<file path="config.mk">
export PLATFORM = ihp-sg13g2
export DESIGN_NAME = bnn_param_loader_flat
export DESIGN_NICKNAME = d
export VERILOG_FILES = /design/src/rtl/bnn_param_loader_if.sv /design/src/rtl/bnn_param_loader.sv /design/src/flat_wrapper.sv
export SDC_FILE = /design/constraint.sdc
export NUM_CORES = 1
export LEC_CHECK = 0
export BUFFER_PORTS_ARGS = -buffer_cell sg13g2_buf_2
export CORE_MARGIN = 30
export CORE_UTILIZATION = 51
export DETAILED_ROUTE_END_ITERATION = 10
export PLACE_DENSITY = 0.77
export SETUP_SLACK_MARGIN = 0.15
export SLEW_MARGIN = 10
export SYNTH_ARGS = -nofsm -noshare
export SYNTH_HDL_FRONTEND = slang
export SYNTH_SLANG_ARGS = --single-unit
export TNS_END_PERCENT = 20
</file>
<file path="constraint.sdc">
create_clock -name clk -period 1 [get_ports clk]
set_input_delay 0.15 -clock clk [delete_from_list [all_inputs] [get_ports clk]]
set_output_delay 0.15 -clock clk [all_outputs]
set_load 0.005 [all_outputs]
</file>
<file path="src/rtl/bnn_param_loader_if.sv">
// Byte-side and chain-side signals of the BNN parameter loader.
// master: host plus chain-tail model; slave: the loader itself.
interface bnn_param_loader_if;
  logic       start;
  logic [7:0] byte_in;
  logic       byte_valid;
  logic       byte_ready;
  logic       setup;
  logic       param_out;
  logic       param_return;
  logic       busy;
  logic       done;
  logic [7:0] rd_byte;
  logic       rd_valid;

  modport master (
    output start, byte_in, byte_valid, param_return,
    input  byte_ready, setup, param_out, busy, done, rd_byte, rd_valid
  );

  modport slave (
    input  start, byte_in, byte_valid, param_return,
    output byte_ready, setup, param_out, busy, done, rd_byte, rd_valid
  );
endinterface

</file>
<file path="src/rtl/bnn_param_loader.sv">
// Serial parameter loader for a daisy chain of BNN neurons.
// Shifts host bytes MSB-first into the chain for exactly one chain length and
// reassembles the bits falling out of the chain tail into readback bytes.
module bnn_param_loader #(
  parameter int unsigned NEURONS   = 4,
  parameter int unsigned INPUTS    = 8,
  parameter int unsigned BIAS_BITS = 3
) (
  input logic               clk,
  input logic               reset,
  bnn_param_loader_if.slave bus
);
  localparam int unsigned CHAIN_BITS = NEURONS * (INPUTS + BIAS_BITS);
  localparam int unsigned TAIL       = CHAIN_BITS % 8;
  // Left-justify shift for the partial final readback byte.
  localparam int unsigned PAD        = (8 - TAIL) % 8;
  localparam int unsigned CNT_W      = $clog2(CHAIN_BITS + 1);

  typedef enum logic [1:0] {StIdle, StWait, StShift, StDone} state_e;

  state_e           state;
  logic [CNT_W-1:0] bit_cnt;
  logic [2:0]       byte_bit;
  // Bit 7 of the current byte lives in param_out, so only the remaining 7 bits are held here.
  logic [6:0]       sreg;
  logic [6:0]       rsr;
  logic [7:0]       rsr_next;
  logic             last_bit;

  assign rsr_next = {rsr, bus.param_return};
  assign last_bit = (bit_cnt == CNT_W'(CHAIN_BITS - 1));

  // Loader FSM with registered outputs, shift datapath and tail readback.
  always_ff @(posedge clk or posedge reset) begin
    if (reset) begin
      state          <= StIdle;
      bit_cnt        <= '0;
      byte_bit       <= '0;
      sreg           <= '0;
      rsr            <= '0;
      bus.byte_ready <= 1'b0;
      bus.setup      <= 1'b0;
      bus.param_out  <= 1'b0;
      bus.busy       <= 1'b0;
      bus.done       <= 1'b0;
      bus.rd_byte    <= '0;
      bus.rd_valid   <= 1'b0;
    end else begin
      bus.done     <= 1'b0;
      bus.rd_valid <= 1'b0;
      unique case (state)
        StIdle: begin
          if (bus.start) begin
            state          <= StWait;
            bit_cnt        <= '0;
            bus.busy       <= 1'b1;
            bus.byte_ready <= 1'b1;
          end
        end
        StWait: begin
          // byte_ready is high for the whole of WAIT, so valid alone completes the handshake.
          if (bus.byte_valid) begin
            state          <= StShift;
            sreg           <= bus.byte_in[6:0];
            bus.param_out  <= bus.byte_in[7];
            byte_bit       <= '0;
            bus.byte_ready <= 1'b0;
            bus.setup      <= 1'b1;
          end
        end
        StShift: begin
          sreg     <= {sreg[5:0], 1'b0};
          bit_cnt  <= bit_cnt + CNT_W'(1);
          byte_bit <= byte_bit + 3'd1;
          rsr      <= rsr_next[6:0];
          if (byte_bit == 3'd7) begin
            bus.rd_byte  <= rsr_next;
            bus.rd_valid <= 1'b1;
          end else if (last_bit) begin
            bus.rd_byte  <= rsr_next << PAD;
            bus.rd_valid <= 1'b1;
          end
          if (last_bit) begin
            state         <= StDone;
            bus.setup     <= 1'b0;
            bus.param_out <= 1'b0;
            bus.done      <= 1'b1;
          end else if (byte_bit == 3'd7) begin
            state          <= StWait;
            bus.setup      <= 1'b0;
            bus.param_out  <= 1'b0;
            bus.byte_ready <= 1'b1;
          end else begin
            bus.param_out <= sreg[6];
          end
        end
        StDone: begin
          state    <= StIdle;
          bus.busy <= 1'b0;
        end
        default: state <= StIdle;
      endcase
    end
  end
endmodule

</file>
<file path="src/flat_wrapper.sv">
// flat-port wrapper written by rule: the top's interface ports become plain ports
module bnn_param_loader_flat 
#(
  parameter int unsigned NEURONS   = 4,
  parameter int unsigned INPUTS    = 8,
  parameter int unsigned BIAS_BITS = 3
)
  (clk, reset, bus_start, bus_byte_in, bus_byte_valid, bus_param_return, bus_byte_ready, bus_setup, bus_param_out, bus_busy, bus_done, bus_rd_byte, bus_rd_valid);
  bnn_param_loader_if bus_i ();
  input logic clk;
  input logic reset;
  input wire logic [$bits(bus_i.start)-1:0] bus_start;
  input wire logic [$bits(bus_i.byte_in)-1:0] bus_byte_in;
  input wire logic [$bits(bus_i.byte_valid)-1:0] bus_byte_valid;
  input wire logic [$bits(bus_i.param_return)-1:0] bus_param_return;
  output wire logic [$bits(bus_i.byte_ready)-1:0] bus_byte_ready;
  output wire logic [$bits(bus_i.setup)-1:0] bus_setup;
  output wire logic [$bits(bus_i.param_out)-1:0] bus_param_out;
  output wire logic [$bits(bus_i.busy)-1:0] bus_busy;
  output wire logic [$bits(bus_i.done)-1:0] bus_done;
  output wire logic [$bits(bus_i.rd_byte)-1:0] bus_rd_byte;
  output wire logic [$bits(bus_i.rd_valid)-1:0] bus_rd_valid;
  assign bus_i.start = bus_start;
  assign bus_i.byte_in = bus_byte_in;
  assign bus_i.byte_valid = bus_byte_valid;
  assign bus_i.param_return = bus_param_return;
  assign bus_byte_ready = bus_i.byte_ready;
  assign bus_setup = bus_i.setup;
  assign bus_param_out = bus_i.param_out;
  assign bus_busy = bus_i.busy;
  assign bus_done = bus_i.done;
  assign bus_rd_byte = bus_i.rd_byte;
  assign bus_rd_valid = bus_i.rd_valid;
  bnn_param_loader #(.NEURONS(NEURONS), .INPUTS(INPUTS), .BIAS_BITS(BIAS_BITS)) u_core (.clk(clk), .reset(reset), .bus(bus_i));
endmodule
</file>
==> results of run 1 <==
kinds of logic (layout without fill, tap and decap cells):
logic type / Yosys count / in the layout
and+or+nand+nor: 48 / 48
AOI/OAI and AO/OA: 31 / 31
xor gates and xnor gates: 1 / 1
DFF: 39 / 39
muxes: 22 / 22
buffers and inverters: 23 / 96
state kept, by name (all words and copies together) (netlist names):
signal,count
u_core.state,2
u_core.bit_cnt,6
u_core.sreg,7
u_core.bus.setup,1
u_core.bus.done,1
u_core.bus.busy,1
u_core.byte_bit,3
u_core.rsr,7
u_core.bus.rd_byte,8
u_core.bus.param_out,1
u_core.bus.byte_ready,1
u_core.bus.rd_valid,1
cell usage in the layout, fill, tap and decap left out, drive strengths merged:
| master | n |
|---|---|
| nand3b | 2 |
| nor2b | 2 |
| buf | 82 |
| a22oi | 5 |
| mux2 | 22 |
| nand4 | 2 |
| dfrbpq | 39 |
| xor2 | 1 |
| a21o | 8 |
| or2 | 1 |
| o21ai | 10 |
| nor3 | 11 |
| and4 | 1 |
| nand2 | 6 |
| a21oi | 3 |
| nand2b | 4 |
| inv | 14 |
| a221oi | 5 |
| nor2 | 9 |
| nand3 | 2 |
| and2 | 8 |
per-layer routing:
layer / up-vias / global-route usage, % / share of wire (%)
Metal3: 33 / 6.43 / 42
Metal5: - / 0 / 0
Metal4: 0 / 0.116 / 4.2
Metal1: 748 / - / -
Metal2: 639 / 11.7 / 54
worst max-delay path by stage:
stage | start | endpoint | slack [ps] | cells after the start
4_1_cts | u_core.bit_cnt[0] | u_core.bus.rd_byte[4] | 50 | 5
3_5_place_dp | u_core.byte_bit[0] | u_core.bus.rd_byte[4] | 0.5 | 5
5_1_grt | u_core.bit_cnt[1] | u_core.bus.rd_byte[7] | -10 | 5
2_1_floorplan | u_core.bit_cnt[0] | u_core.bus.rd_byte[4] | -30 | 6
6_report | u_core.bit_cnt[0] | u_core.bus.rd_byte[4] | 50 | 5
3_3_place_gp | u_core.bit_cnt[0] | u_core.bus.rd_byte[7] | 70 | 5
timing repair:
item,in CTS,in global routing
setup endpoints to repair,31,36
pin swaps,7,4
cloned,0,0
hold endpoints to repair,0,0
gates resized for setup,7,7
setup buffers,9,4
worst register-to-register path: stages, from the launching register on:
cell and delay (ps):
dfrbpq_1 190, and2_2 110, and4_1 160, o21ai_1 100, buf_4 110, a221oi_1 140
power by group through the flow:
stage	Combinational (W)	Clock (W)	Sequential, W
final	0.00143	0.000673	0.00305
after global routing	0.00156	0.000747	0.00309
after CTS	0.00136	0.000686	0.00304
after detailed placement	0.00126	0	0.00307
after global placement	0.00121	0	0.00304
after floorplan	0.000844	0	0.00303
layout make-up:
| cell class | instances | area share, % |
|---|---|---|
| clock buffer | 9 | 3.28 |
| clock inverter | 1 | 0.137 |
| inverter | 13 | 1.87 |
| multi-input combinational | 102 | 30.3 |
| sequential | 39 | 48.1 |
| timing repair buffer | 73 | 16.3 |
metrics by stage:
step / worst slack [ps] / hold slack [ps] / power (W) / cell area (sq um) / utilization (%)
2_1_floorplan: -31.2 / 246 / 0.00388 / 3320 / -
3_3_place_gp: 69.6 / 286 / 0.00425 / 3690 / 57.9
3_5_place_dp: 0.525 / 289 / 0.00433 / 3690 / 57.9
4_1_cts: 49.2 / 83.1 / 0.00509 / 3920 / 61.7
5_1_grt: -10.9 / 74.3 / 0.00539 / 3980 / 62.6
6_report: 51.5 / 91.3 / 0.00515 / 3980 / 62.6
==> impl_metrics.json, run 1 <==
{
  "status": "complete, no violations",
  "num_rows": 21,
  "startpoint_type": "flip-flop",
  "clk_latency_ps": 220,
  "die_y_um": 141,
  "synthMuxAreaShare_pct": 12.1,
  "synth_warnings": 1,
  "worst_hold_path.endpoint": "u_core.sreg[0]",
  "fmax_mhz": 1050,
  "cts_max_path_buffers": 2,
  "fin_crit_ps": 949,
  "overflow": 0,
  "yosys_register_bits": 39,
  "slew_viol_final": 0,
  "netlist_top_cells_count": "dfrbpq_1, mux2_1, inv_1",
  "worstHoldPathType": "in -> reg",
  "rsz0062_at_grt": "yes",
  "grt_max_degree": 9,
  "fp.dieW_um": 141,
  "critPathBufInv": 1,
  "cts_tree": "done",
  "clkPwrFrac_pct": 13.1,
  "initial_core_util_pct": 52.1,
  "worstHoldStart": "bus_byte_in[0]",
  "dp.final_hpwl_mm": 4.64,
  "crit_path_max_fanout": 8,
  "portBuffers": 26,
  "drv_fanout": 0,
  "n_antenna_cell": 0,
  "power_density_nw_per_um2": 1290,
  "crit_family": "simple AND/OR/NAND/NOR gates",
  "n_tap_cell": 0,
  "final.period_utilization_pct": 94.9,
  "leakagePower_nw": 173,
  "core_sq_um": 6360,
  "syn_inst": 164,
  "synth_compound_area_share_pct": 10.4,
  "intPower_w": 0.00397,
  "dr.pass1.iters": 4,
  "power_frac_comb_pct": 27.7,
  "skew_ps": 5.89,
  "synth_comb_area_leader": "simple AND/OR/NAND/NOR gates",
  "finalHoldViolations": 0,
  "slowest_delay_ps": 190,
  "drt_iter0_markers": 92,
  "cts_buffers": 9,
  "wl_metal3_mm": 2.62,
  "vdd_drop_max_mv": 8.05,
  "via_per_inst": 5.99,
  "wire_per_inst_um": 26.5,
  "slew_headroom_pct": 90.6,
  "cts_max_level": 3,
  "path_class": "reg -> reg",
  "synth_xor_xnor_area_share_pct": 0.438,
  "switchingPower_w": 0.00118,
  "dieArea_sq_um": 19800,
  "clkTransAtPathRegs_ps": 40,
  "r2r_start": "u_core.bit_cnt[0]",
  "nets": 251,
  "synth_ff_type": "dfrbpq_1",
  "yosysMostFrequentCell": "dfrbpq_1",
  "final.setup.tns_ps": 0,
  "synth.area.top_cells": "dfrbpq_1, mux2_1, a21o_1, nor3_1, o21ai_1",
  "postRouteAntennaNets": 0,
  "root_buffer": "buf_4",
  "antenna_found_initial": 0,
  "multi_input_area_sq_um": 1200,
  "reg2reg_slack_ps": 50,
  "syn_area_sq_um": 3320,
  "yosys.area.top_type_share_pct": 57.6,
  "finalNonFillerCells": 237,
  "grt_pass1_vias": 1514,
  "ff2ff_path_depth": 5,
  "required_ps": 1080,
  "cp_slowest_cell": "dfrbpq_1",
  "tightestPinTransition_ps": 236,
  "swShare_pct": 22.8,
  "io_pins": 27,
  "yosysSeqAreaShare_pct": 57.6,
  "ff_latch_area_sq_um": 1920,
  "clkSinkCount": 39,
  "syn_to_final_growth_pct": 20.0,
  "globalplace.congestion": 0.513,
  "ys_types": 28,
  "path_cells": "and2_2, and4_1, o21ai_1, buf_4, a221oi_1",
  "grtUsageTotal_pct": 4.42,
  "finalWirelength_mm": 6.29,
  "wl_metal2_mm": 3.41,
  "synthSimpleGateAreaFrac_pct": 13.0,
  "postSynthAreaPerCell_sq_um": 20.2,
  "synth_largest_area_cell": "dfrbpq_1",
  "dr_wl_metal4_um": 264,
  "drive_gt1_share_pct": 24.9,
  "whs_path_depth": 3,
  "r2r_end": "u_core.bus.rd_byte[4]",
  "finalSetupViolCount": 0,
  "synth.net_count": 177,
  "fillers": 318,
  "maxCapViolCount": 0,
  "cp.arrival_ps": 1030,
  "p_seq_share_pct": 59.2,
  "vias": 1420,
  "cp-end-kind": "flip-flop",
  "dp.cells": 214,
  "grt_first_pass_wirelength_mm": 9.73,
  "route.detailed.drc": 0,
  "hold_buffers": 0
}
No activity file was read; power rests on OpenSTA's default activity.
==> inputs of run 2 (changes only) <==
ABC_AREA = 1   (was default)
CORE_UTILIZATION = 50   (was 51)
PLACE_DENSITY = 0.76   (was 0.77)
==> run 2 against run 1 <==
Sequential power increased by 8.2%. Non-clock buffer count decreased by 10. Final area increased by 0.73%. Sequential share of layout area decreased by 0.21 points. First-iteration DRC count decreased by 26%. Wire length decreased by 10%. Clock-buffer cell count unchanged. Via count increased by 0.70%. Highest routed layer unchanged.
==> impl_metrics.json, run 2 <==
{
  "status": "complete, no violations",
  "yosysSeqAreaShare_pct": 59.6,
  "drt_iter0_markers": 68,
  "cp-end-kind": "flip-flop",
  "grt_first_pass_wirelength_mm": 8.45,
  "n_antenna_cell": 0,
  "finalHoldViolations": 0,
  "syn_inst": 197,
  "synth_warnings": 1,
  "clk_latency_ps": 230,
  "vias": 1430,
  "critPathBufInv": 4,
  "crit_path_max_fanout": 5,
  "path_class": "reg -> reg",
  "leakagePower_nw": 166,
  "path_depth": 8,
  "initial_core_util_pct": 50.7,
  "cp.arrival_ps": 1030,
  "worst_hold_path.endpoint": "u_core.sreg[0]",
  "tightestPinTransition_ps": 214,
  "via_per_inst": 5.42,
  "required_ps": 1100,
  "gr-usage-metal3_pct": 5.93,
  "path_cells": "inv_2, nor2_2, buf_2, buf_8, buf_1, nand2_1, o21ai_1, a21oi_1",
  "r2r_end": "u_core.sreg[1]",
  "nets": 278,
  "cp_slowest_cell": "dfrbpq_2",
  "dp_slack_ps": -7.39,
  "drv_fanout": 0,
  "slew_headroom_pct": 91.5,
  "grt_pass1_vias": 1417,
  "dp.cells": 242,
  "grt_max_degree": 9,
  "dr.pass1.iters": 4,
  "syn_to_final_growth_pct": 25.1,
  "maxCapViolCount": 0,
  "synth.net_count": 210,
  "wire_per_inst_um": 21.4,
  "slew_viol_final": 0,
  "dp.final_hpwl_mm": 4.15,
  "synth.area.top_cells": "dfrbpq_1, nand2_1, nor2_1, a21oi_1, o21ai_1",
  "finalNonFillerCells": 264,
  "finalSetupViolCount": 0,
  "hold_buffers": 0,
  "antenna_found_initial": 0,
  "yosysMostFrequentCell": "dfrbpq_1",
  "cts_max_level": 3,
  "n_tap_cell": 0,
  "grtUsageTotal_pct": 3.88,
  "mostFrequentLayoutCells": "buf_2, dfrbpq_1, buf_1",
  "worstHoldPathType": "in -> reg",
  "fp.dieW_um": 140,
  "portBuffers": 26,
  "final.period_utilization_pct": 92.5,
  "setup_ws_ps": 75.5,
  "metal4_usage_pct": 0,
  "finalWirelength_mm": 5.64,
  "skew_ps": 3.14,
  "fin_crit_ps": 925,
  "largest_register_ffs": 8,
  "largestRegisters": "u_core.bus.rd_byte (8), u_core.rsr (7), u_core.sreg (7)",
  "drive_gt1_share_pct": 31.4,
  "r2r_start": "u_core.state[1]",
  "postRouteAntennaNets": 0,
  "overflow": 0,
  "slowest_delay_ps": 200,
  "root_buffer": "buf_4",
  "clkTransAtPathRegs_ps": 40,
  "netlist_top_cells_count": "dfrbpq_1, nand2_1, nor2_1",
  "power_density_nw_per_um2": 1410,
  "reg2reg_slack_ps": 80,
  "globalRoute.busiestLayer": "Metal2",
  "worstHoldStart": "bus_byte_in[0]",
  "postSynthAreaPerCell_sq_um": 16.3,
  "globalplace.congestion": 0.488,
  "route.detailed.drc": 0,
  "num_rows": 21,
  "io_pins": 27,
  "yosys_register_bits": 39,
  "vdd_drop_max_mv": 13.6,
  "startpoint_type": "flip-flop",
  "cts_tree": "done",
  "fmax_mhz": 1080,
  "syn_area_sq_um": 3200,
  "cts_max_path_buffers": 2,
  "regMostFlops": "u_core.bus.rd_byte",
  "synth_ff_type": "dfrbpq_1",
  "synth_largest_area_cell": "dfrbpq_1",
  "clkSinkCount": 39,
  "ys_types": 21,
  "rsz0062_at_grt": "yes",
  "crit_family": "buffers and inverters",
  "use_metal2_pct": 10.1,
  "core_sq_um": 6330,
  "cts_buffers": 9,
  "fillers": 353,
  "layout_commonest_cell": "buf_2",
  "whs_path_depth": 3,
  "dieArea_sq_um": 19600,
  "yosys.area.top_type_share_pct": 59.6,
  "ff2ff_path_depth": 8,
  "die_y_um": 140
}
run 2: changes by cell type after synthesis, sizes merged, moves of 7 or more:
cell | previous run | this run
mux2 | 22 | 2
nor3 | 11 | 2
a21oi | 3 | 21
nand2 | 6 | 32
a21o | 8 | 1
and2 | 8 | 0
nor2 | 9 | 30
inv | 13 | 25
o21ai | 10 | 19
run 2: per-stage QoR:
| step | setup TNS (ps) | hold slack [ps] | total power, W | utilization (%) | cell area (sq um) |
|---|---|---|---|---|---|
| after floorplan | 0 | 249 | 0.00414 | - | 3210 |
| after global placement | 0 | 274 | 0.00468 | 57.0 | 3610 |
| after detailed placement | -7.39 | 281 | 0.00474 | 57.0 | 3610 |
| after CTS | 0 | 84.4 | 0.00557 | 61.8 | 3910 |
| after global routing | 0 | 72.1 | 0.00598 | 63.4 | 4010 |
| final | 0 | 88.4 | 0.00566 | 63.4 | 4010 |
run 2: power by group:
part           switching (W)  internal [W]  total (W)
Combinational       0.000842      0.000856    0.00170
Sequential          0.000246       0.00306    0.00330
Clock               0.000327      0.000332   0.000659
Total                0.00142       0.00424    0.00566
run 2: final cells by class:
cell class,count,area [sq um],share of cell area (%)
clock inverter,1,5.44,0.136
multi-input combinational,127,1160,29.0
inverter,25,149,3.71
clock buffer,9,131,3.26
sequential,39,1920,47.9
timing repair buffer,63,639,15.9
run 2: worst max-delay path by stage:
stage / from / end
floorplan: u_core.state[0] / u_core.sreg[6]
global placement: u_core.byte_bit[0] / u_core.bus.rd_byte[4]
detailed placement: u_core.state[0] / u_core.sreg[2]
CTS: u_core.state[1] / u_core.bus.rd_byte[7]
global route: u_core.state[1] / u_core.sreg[1]
finish: u_core.state[1] / u_core.sreg[1]
run 2: worst register-to-register path, stage delays in order, from the launching register on:
cell	delay, ps
dfrbpq_2	200
inv_2	40
nor2_2	100
buf_2	110
buf_8	70
buf_1	100
nand2_1	60
o21ai_1	50
a21oi_1	80
run 2: what timing repair did:
| item | 4_1_cts | 5_1_grt |
|---|---|---|
| setup buffers | 7 | 5 |
| gates resized for setup | 30 | 14 |
| setup endpoints to repair | 36 | 39 |
| gates cloned | 0 | 0 |
| pin swaps | 5 | 9 |
run 2: kinds of logic (layout without fill, tap and decap cells):
group	Yosys count	in the layout	share of synthesized area, %
AOI/OAI and AO/OA	43	43	12.4
xor gates and xnor gates	1	1	0.453
buffers and inverters	31	98	6.40
DFF	39	39	59.6
muxes	2	2	1.13
and+or+nand+nor	81	81	20.0
run 2: metal layers:
metal / up-vias / wire length [um]
Metal3: 11 / 2350
Metal4: 0 / 88
Metal5: - / 0
Metal2: 621 / 3210
Metal1: 798 / -
==> inputs of run 3 (changes only) <==
CORE_UTILIZATION = 60   (was 50)
GPL_TIMING_DRIVEN = 0   (was default)
PLACE_DENSITY = 0.86   (was 0.76)
clock period = 1.2 ns   (was 1 ns; I/O delays follow)
==> run 3 against run 2 <==
Die area fell by 9.7%. Worst setup slack better by 110 ps. Wire length is 2.7% higher. First-iteration DRC count grew 12%. Clock-buffer cell count stayed put. Sequential cell count is the same. Sequential power shrank 17%. Clock skew is 2.2 ps higher. Fmax fell by 9.0%. Register-to-register slack better by 110 ps. Largest cell class unchanged. Largest power group unchanged. Highest routed layer unchanged.
==> impl_metrics.json, run 3 (synthesized netlist as in run 2, its figures left out) <==
{
  "dr_wl_metal4_um": 88,
  "root_buffer": "buf_4",
  "largest_register_ffs": 8,
  "slew_headroom_pct": 91.1,
  "final_area_sq_um": 3870,
  "leakagePower_nw": 107,
  "dieArea_sq_um": 17700,
  "power_density_nw_per_um2": 1190,
  "wl_metal3_mm": 2.50,
  "grt_first_pass_wirelength_mm": 9.02,
  "required_ps": 1300,
  "drv_fanout": 0,
  "postRouteAntennaNets": 0,
  "n_tap_cell": 0,
  "cts_max_path_buffers": 2,
  "final.period_utilization_pct": 84.7,
  "dr.pass1.iters": 4,
  "portBuffers": 26,
  "n_antenna_cell": 0,
  "layout_commonest_cell": "dfrbpq_1",
  "cp.arrival_ps": 1110,
  "initial_core_util_pct": 61.6,
  "final.setup.tns_ps": 0,
  "clkTransAtPathRegs_ps": 40,
  "finalWirelength_mm": 5.80,
  "grt_pass1_vias": 1470,
  "fin_crit_ps": 1020,
  "maxCapViolCount": 0,
  "overflow": 0,
  "setup_ws_ps": 184,
  "grtUsageTotal_pct": 4.56,
  "io_pins": 27,
  "path_class": "reg -> reg",
  "tightestPinTransition_ps": 222,
  "num_rows": 19,
  "rsz0062_at_grt": "yes",
  "mostFrequentLayoutCells": "dfrbpq_1, buf_2, nand2_1",
  "finalHoldViolations": 0,
  "regMostFlops": "u_core.bus.rd_byte",
  "cp-end-kind": "flip-flop",
  "cts_max_level": 3,
  "globalplace.congestion": 0.494,
  "hold_buffers": 0,
  "fp.dieW_um": 133,
  "syn_to_final_growth_pct": 20.8,
  "skew_ps": 5.30,
  "clk_latency_ps": 220,
  "cts_buffers": 9,
  "route.detailed.drc": 0,
  "post_dp_cell_area_sq_um": 3540,
  "dp.final_hpwl_mm": 4.30,
  "vdd_drop_max_mv": 14.6,
  "drive_gt1_share_pct": 22.4,
  "vias": 1468,
  "die_y_um": 133,
  "finalSetupViolCount": 0,
  "reg2reg_slack_ps": 180,
  "cts_tree": "done",
  "nets": 277,
  "totalPowerFinal_w": 0.00459,
  "slew_viol_final": 0,
  "crit_path_max_fanout": 8,
  "via_per_inst": 5.58,
  "dp_slack_ps": -186,
  "fmax_mhz": 984,
  "worstHoldPathType": "in -> reg",
  "drt_iter0_markers": 76,
  "wire_per_inst_um": 22.0,
  "grt_max_degree": 9,
  "core_sq_um": 5210,
  "clkSinkCount": 39,
  "wl_metal2_mm": 3.21,
  "largestRegisters": "u_core.bus.rd_byte (8), u_core.rsr (7), u_core.sreg (7)",
  "startpoint_type": "flip-flop",
  "status": "complete, no violations",
  "antenna_found_initial": 0
}
==> run 3: changes by cell type in the layout (fill, tap and decap cells not counted), sizes merged <==
cell	delta
buf	-1
==> run 3: critical path, cell delays in order (launching register included) <==
cell	delay (ps)
dfrbpq_2	210
inv_1	60
nor2_2	100
buf_2	110
nand2_1	60
nand2_2	70
buf_8	90
buf_4	100
nor2_1	40
a21oi_1	60
==> run 3: metal layers <==
| metal | share of wire [%] | vias up | track usage, % |
|---|---|---|---|
| Metal1 | - | 795 | - |
| Metal2 | 55 | 644 | 11.1 |
| Metal3 | 43 | 29 | 7.52 |
| Metal4 | 1.5 | 0 | 0 |
| Metal5 | 0 | - | 0 |
==> run 3: final cells by class <==
class / count / area (sq um)
inverter: 25 / 140
buffer: 6 / 68.9
fill: 239 / 1330
clock buffer: 9 / 131
multi-input combinational: 127 / 1100
sequential: 39 / 1920
clock inverter: 1 / 5.44
timing repair buffer: 56 / 506
==> run 3: report_power, final <==
group          internal (W)  switching (W)
combinational      0.000615       0.000671
sequential          0.00254       0.000208
clock              0.000277       0.000277
==> run 3: final timing paths <==
kind,start,end,depth (start not counted)
max,u_core.state[1],u_core.bus.rd_byte[7],9
min,bus_byte_in[0],u_core.sreg[0],3
max reg2reg,u_core.state[1],u_core.bus.rd_byte[7],9
min reg2reg,u_core.bus.setup,u_core.bus.setup,2
max in group asynchronous,reset,u_core.bus.rd_byte[1],4
min in group asynchronous,reset,u_core.sreg[5],3
==> run 3: what timing repair did <==
item                                    4_1_cts  5_1_grt
resized for setup                            12        9
pin swaps                                     3        5
setup buffers                                 7       10
endpoints found under the setup margin       22       23
hold endpoints to repair                      0        0
==> run 3: metrics by stage <==
stage               cells  util, %  hold slack [ps]
floorplan             197        -              262
global route          263     74.4              134
CTS                   253     72.2              129
global placement      223     66.1              272
detailed placement    236     67.9              279
finish                263     74.4              136
